## src/rtl/dram_sched_pkg.sv

```systemverilog
// Shared command encodings, scheduler state type and address-field helpers.
package dram_sched_pkg;

  localparam logic [1:0] CMD_NOP = 2'b00;
  localparam logic [1:0] CMD_ACT = 2'b01;
  localparam logic [1:0] CMD_RW  = 2'b10;
  localparam logic [1:0] CMD_PRE = 2'b11;

  typedef enum logic [2:0] {
    StIdle,
    StPre,
    StWaitRp,
    StAct,
    StWaitRcd,
    StAccess
  } state_e;

  // Extract a width-bit field starting at lsb; callers cast down to the field width.
  function automatic logic [31:0] field_slice(logic [31:0] addr, int unsigned lsb,
                                              int unsigned width);
    return (addr >> lsb) & ((32'd1 << width) - 32'd1);
  endfunction

endpackage

```

## src/rtl/rr_arbiter.sv

```systemverilog
// Combinational round-robin pick: first asserted request at or after ptr, wrapping.
module rr_arbiter #(
  parameter int unsigned NUM_REQ = 8
) (
  input  logic [NUM_REQ-1:0]         req,
  input  logic [$clog2(NUM_REQ)-1:0] ptr,
  output logic [$clog2(NUM_REQ)-1:0] grant_id,
  output logic                       any_valid
);

  localparam int unsigned IW = $clog2(NUM_REQ);

  logic [IW-1:0] idx;

  // Walk offsets from farthest to nearest so the nearest valid index wins.
  always_comb begin
    grant_id  = '0;
    any_valid = 1'b0;
    idx       = '0;
    for (int i = NUM_REQ - 1; i >= 0; i--) begin
      idx = IW'((32'(ptr) + 32'(i)) % NUM_REQ);
      if (req[idx]) begin
        grant_id  = idx;
        any_valid = 1'b1;
      end
    end
  end

endmodule

```

## src/rtl/dram_bank_scheduler.sv

```systemverilog
// Round-robin DRAM request scheduler with per-bank open-row tracking and
// PRECHARGE/ACTIVATE/READ-WRITE sequencing under tRP/tRCD spacing.
module dram_bank_scheduler
  import dram_sched_pkg::*;
#(
  parameter int unsigned NUM_REQ         = 8,
  parameter int unsigned NUMBER_OF_BANKS = 8,
  parameter int unsigned NUMBER_OF_ROWS  = 128,
  parameter int unsigned NUMBER_OF_COLS  = 8,
  parameter int unsigned L2_REQ_WIDTH    = 13,
  parameter int unsigned T_RP            = 2,
  parameter int unsigned T_RCD           = 2
) (
  input  logic                               clk,
  input  logic                               rst_b,
  input  logic [NUM_REQ-1:0]                 req_valid,
  input  logic [NUM_REQ*L2_REQ_WIDTH-1:0]    req_addr,
  input  logic [NUM_REQ-1:0]                 req_rw,
  output logic [NUM_REQ-1:0]                 req_ready,
  output logic [1:0]                         cmd,
  output logic [$clog2(NUMBER_OF_BANKS)-1:0] cmd_bank,
  output logic [$clog2(NUMBER_OF_ROWS)-1:0]  cmd_row,
  output logic [$clog2(NUMBER_OF_COLS)-1:0]  cmd_col,
  output logic                               cmd_rw,
  output logic [$clog2(NUM_REQ)-1:0]         cmd_req_id,
  output logic                               busy
);

  localparam int unsigned BW = $clog2(NUMBER_OF_BANKS);
  localparam int unsigned RW = $clog2(NUMBER_OF_ROWS);
  localparam int unsigned CW = $clog2(NUMBER_OF_COLS);
  localparam int unsigned IW = $clog2(NUM_REQ);

  state_e state_q, state_d;
  logic [7:0] wait_q, wait_d;

  logic [IW-1:0] rr_ptr_q;
  logic [IW-1:0] grant_id;
  logic          any_valid;

  logic [L2_REQ_WIDTH-1:0] sel_addr;
  logic [BW-1:0]           sel_bank;
  logic [RW-1:0]           sel_row;
  logic [CW-1:0]           sel_col;

  logic [IW-1:0] id_q;
  logic [BW-1:0] bank_q;
  logic [RW-1:0] row_q;
  logic [CW-1:0] col_q;
  logic          rw_q;

  logic [NUMBER_OF_BANKS-1:0] open_q;
  logic [RW-1:0]              open_row_q [NUMBER_OF_BANKS];

  logic latch_en;

  rr_arbiter #(
    .NUM_REQ (NUM_REQ)
  ) u_rr_arbiter (
    .req       (req_valid),
    .ptr       (rr_ptr_q),
    .grant_id  (grant_id),
    .any_valid (any_valid)
  );

  assign sel_addr = req_addr[grant_id*L2_REQ_WIDTH +: L2_REQ_WIDTH];
  assign sel_bank = BW'(field_slice(32'(sel_addr), RW + CW, BW));
  assign sel_row  = RW'(field_slice(32'(sel_addr), CW, RW));
  assign sel_col  = CW'(field_slice(32'(sel_addr), 0, CW));
  assign latch_en = (state_q == StIdle) && any_valid;

  // Next-state selection and Moore command outputs.
  always_comb begin
    state_d    = state_q;
    wait_d     = wait_q;
    cmd        = CMD_NOP;
    cmd_bank   = '0;
    cmd_row    = '0;
    cmd_col    = '0;
    cmd_rw     = 1'b0;
    cmd_req_id = '0;
    req_ready  = '0;
    busy       = 1'b1;
    if (state_q != StIdle) begin
      cmd_bank   = bank_q;
      cmd_row    = row_q;
      cmd_col    = col_q;
      cmd_req_id = id_q;
    end
    unique case (state_q)
      StIdle: begin
        busy = 1'b0;
        if (any_valid) begin
          if (open_q[sel_bank] && (open_row_q[sel_bank] == sel_row)) begin
            state_d = StAccess;
          end else if (open_q[sel_bank]) begin
            state_d = StPre;
          end else begin
            state_d = StAct;
          end
        end
      end
      StPre: begin
        cmd = CMD_PRE;
        if (T_RP > 1) begin
          state_d = StWaitRp;
          wait_d  = 8'(T_RP - 2);
        end else begin
          state_d = StAct;
        end
      end
      StWaitRp: begin
        if (wait_q == '0) state_d = StAct;
        else              wait_d  = wait_q - 8'd1;
      end
      StAct: begin
        cmd = CMD_ACT;
        if (T_RCD > 1) begin
          state_d = StWaitRcd;
          wait_d  = 8'(T_RCD - 2);
        end else begin
          state_d = StAccess;
        end
      end
      StWaitRcd: begin
        if (wait_q == '0) state_d = StAccess;
        else              wait_d  = wait_q - 8'd1;
      end
      StAccess: begin
        cmd             = CMD_RW;
        cmd_rw          = rw_q;
        req_ready[id_q] = 1'b1;
        state_d         = StIdle;
      end
      default: state_d = StIdle;
    endcase
  end

  // FSM state and wait counter.
  always_ff @(posedge clk or negedge rst_b) begin
    if (!rst_b) begin
      state_q <= StIdle;
      wait_q  <= '0;
    end else begin
      state_q <= state_d;
      wait_q  <= wait_d;
    end
  end

  // Capture the winning request once; it is not re-sampled afterwards.
  always_ff @(posedge clk or negedge rst_b) begin
    if (!rst_b) begin
      id_q   <= '0;
      bank_q <= '0;
      row_q  <= '0;
      col_q  <= '0;
      rw_q   <= 1'b0;
    end else if (latch_en) begin
      id_q   <= grant_id;
      bank_q <= sel_bank;
      row_q  <= sel_row;
      col_q  <= sel_col;
      rw_q   <= req_rw[grant_id];
    end
  end

  // Round-robin pointer moves past the requester just completed.
  always_ff @(posedge clk or negedge rst_b) begin
    if (!rst_b) begin
      rr_ptr_q <= '0;
    end else if (state_q == StAccess) begin
      rr_ptr_q <= (id_q == IW'(NUM_REQ - 1)) ? '0 : id_q + 1'b1;
    end
  end

  // Bank table: PRECHARGE closes the bank, ACTIVATE opens it on the latched row.
  always_ff @(posedge clk or negedge rst_b) begin
    if (!rst_b) begin
      open_q <= '0;
      for (int b = 0; b < NUMBER_OF_BANKS; b++) open_row_q[b] <= '0;
    end else if (state_q == StPre) begin
      open_q[bank_q] <= 1'b0;
    end else if (state_q == StAct) begin
      open_q[bank_q]     <= 1'b1;
      open_row_q[bank_q] <= row_q;
    end
  end

endmodule

```

## config.mk

```make
export PLATFORM = ihp-sg13g2
export DESIGN_NAME = dram_bank_scheduler
export DESIGN_NICKNAME = d
export VERILOG_FILES = /design/src/rtl/dram_sched_pkg.sv /design/src/rtl/rr_arbiter.sv /design/src/rtl/dram_bank_scheduler.sv
export SDC_FILE = /design/constraint.sdc
export NUM_CORES = 1
export LEC_CHECK = 0
export BUFFER_PORTS_ARGS = -buffer_cell sg13g2_buf_4
export CORE_AREA = 18 18 168 171
export CTS_BUF_LIST = sg13g2_buf_16
export CTS_CLUSTER_SIZE = 7
export DETAILED_ROUTE_END_ITERATION = 12
export DIE_AREA = 0 0 186 189
export GPL_ROUTABILITY_DRIVEN = 0
export PLACE_DENSITY = 0.76
export SYNTH_ARGS = -nofsm -noshare
export SYNTH_HDL_FRONTEND = slang
export SYNTH_SLANG_ARGS = --single-unit
```

## constraint.sdc

```tcl
create_clock -name clk -period 2.5 [get_ports clk]
set_input_delay 0.25 -clock clk [delete_from_list [all_inputs] [get_ports clk]]
set_output_delay 0.25 -clock clk [all_outputs]
set_load 0.1 [all_outputs]
```

==> results.toml <==
[synth]
synth_top_cells_by_area = "dfrbpq_1, mux4_1, mux2_1"
ys_seq_area_frac = 0.412
synth_ff_type = "dfrbpq_1"
yosys.area.top_type = "dfrbpq_1"
synthesis.nets = 662
synth_cells = 540
synth.avg_cell_area_sq_um = 20.9
synth_warnings = 1
ys_types = 32
synth_seq_cells = 95
synth.cell_area_sq_um = 11300
synth_commonest_cells = "mux2_1, dfrbpq_1, mux4_1"
yosysMostFrequentCell = "mux2_1"
synth_top_area_share = 0.412

[global_routing]
grt_antenna_before_repair = 0
use_metal4 = 0.000996
grt_max_degree = 17
grt_pass1_vias = 5510
overflow = 0
grt_use_total = 0.101
use_metal2 = 0.257
busiest_layer = "Metal2"
use_metal3 = 0.154
grt_first_pass_wirelength_mm = 39.9

[cells_and_area]
nFillCells = 1035
n_antenna_cell = 0
drive_gt1_frac = 0.271
stdcell_count = 781
synthToLayoutAreaGrowth_pct = 32.7
nets = 904
post-route-util = 0.662

[placed_design]
port_buffers = 149
placed_cells = 756
hpwl_mm = 20.5
pre_cts_ws_ns = -0.161

[drt]
antenna_left = 0
routed-via-count = 5073
wirelength_mm = 26.0
vias_per_cell = 6.50
dr.first_iter.drc_count = 345
drtPass1Iterations = 4
drc = 0
wl_per_cell_um = 33.3

[sta]
hold_viol_final = 0
finalCritPeriodShare = 1.03
clock.fmax_mhz = 387
tightest_slew_ns = 0.609
fin_ws_ns = -0.0856
max_slew_margin = 0.757
rsz0062_at_grt = "yes"
drv_fanout = 1
fin_crit_ns = 2.59
slew_violations = 0
finalClockSkew_ns = 0.0127
setup_viol = 2

[die]
dieArea_sq_um = 35200
die_h_um = 189
io_pins = 150
num_tap_cells = 0
core.rowCount = 40
initial_core_util = 0.499
coreArea_sq_um = 22600
die_x_um = 186

[cts]
clockBufferDepth = 2
cts_root_buf = "buf_16"
h-tree-depth = 4
cts.sinks = 95
cts-buffers-inserted = 17
tritoncts = "done"
worst_skew_pair.late_latency_ns = 0.22
clkTransAtPathRegs_ns = 0.03

[status]
status = "complete, but fails checks"
violations = "fanout limit, setup timing"

[worst_setup_path]
critical_path.max_fanout = 6
cp.required_ns = 2.58
cp-end-kind = "flop"
startpoint_type = "flop"
crit_arrival_ns = 2.67
worstSetupPathType = "reg2reg"

[hold_path]
min_path_type = "in2async"

[job]
maxCapViolations = 0
-- kinds of logic (layout without fill, tap and decap cells) --
family / after synthesis / count (layout) / share of synthesized area
AO/OA/AOI/OAI: 52 / 52 / 0.0477
buffers and inverters: 69 / 310 / 0.0578
flip-flops: 95 / 95 / 0.412
AND/OR/NAND/NOR: 150 / 150 / 0.116
XOR/XNOR: 16 / 16 / 0.0206
multiplexers: 158 / 158 / 0.346
-- layout make-up --
| cell class | instances | area (sq um) | share of cell area |
|---|---|---|---|
| Timing Repair Buffer | 283 | 3470 | 0.231 |
| Clock inverter | 1 | 5.44 | 0.000363 |
| Clock buffer | 17 | 771 | 0.0515 |
| Multi-Input combinational cell | 376 | 6030 | 0.403 |
| Sequential cell | 95 | 4660 | 0.311 |
| Inverter | 9 | 49.0 | 0.00327 |
-- worst paths after layout --
path,startpoint,end,slack [ns],cells past startpoint
max,rr_ptr_q[1],state_q[2],-0.09,17
min,rst_b,open_row_q[53],0.26,1
max reg2reg,rr_ptr_q[1],state_q[2],-0.09,17
min reg2reg,wait_q[7],wait_q[7],0.27,2
max in group asynchronous,rst_b,id_q[2],1.52,4
min in group clk,wait_q[7],wait_q[7],0.27,2
-- cell usage in the layout, fill, tap and decap left out, types with 2 or more instances in the layout --
master    instances
mux2_2            3
inv_1            10
nor2b_1          30
and4_1            3
buf_4           153
nand2b_1         13
nor2_1           30
a221oi_1          3
and2_1           11
dfrbpq_1         92
buf_8            15
nor2b_2           3
mux4_1           52
buf_2            11
nor3_2            2
nand2_1          19
mux2_1          103
a22oi_1           8
buf_16           18
nand4_1           4
dfrbpq_2          3
or2_1             2
o21ai_1          19
xnor2_1          13
a21oi_1          12
buf_1           103
nor2_2            2
nand3_1          13
nor3_1           12
xor2_1            3
a21o_1           10
-- metal layers --
| layer | wire [um] | vias up | share of wire |
|---|---|---|---|
| Metal1 | - | 2585 | - |
| Metal2 | 14100 | 2346 | 0.54 |
| Metal3 | 11000 | 138 | 0.42 |
| Metal4 | 835 | 4 | 0.032 |
| Metal5 | 12 | - | 0.00046 |
-- worst max-delay path, stage by stage (launching register included) --
cell,delay [ns]
dfrbpq_2,0.22
mux2_1,0.20
buf_1,0.08
buf_1,0.08
mux4_1,0.27
nor2b_2,0.09
buf_1,0.08
o21ai_1,0.07
nor2b_2,0.12
buf_8,0.12
mux4_1,0.22
mux2_2,0.17
buf_8,0.10
mux4_1,0.21
mux2_1,0.11
xnor2_1,0.09
nand4_1,0.13
o21ai_1,0.10
-- state kept, by name, summed over array words and instances, names as in the netlist --
signal and flops:
open_row_q 56, open_q 8, wait_q 8, row_q 7, bank_q 3, col_q 3
id_q 3, rr_ptr_q 3, state_q 3, rw_q 1
-- through the flow --
step / setup TNS [ns] / area [sq um] / hold WS (ns)
after floorplan: -0.100 / 11400 / 0.250
after global placement: -0.0898 / 14000 / 0.269
after detailed placement: -0.223 / 14000 / 0.261
after CTS: -0.0395 / 14900 / 0.250
after global routing: -0.401 / 15000 / 0.252
final: -0.100 / 15000 / 0.260
-- what timing repair did --
action / 4_1_cts / 5_1_grt
pin swaps: 4 / 8
hold buffers: 0 / 0
gates cloned: 0 / 0
gates resized for setup: 15 / 8
endpoints found under the setup margin: 2 / 2
setup buffers: 5 / 3
Power is left out: the tool's default activity adds up to more than one toggle a clock period on the data nets, which glitch-free logic cannot reach.
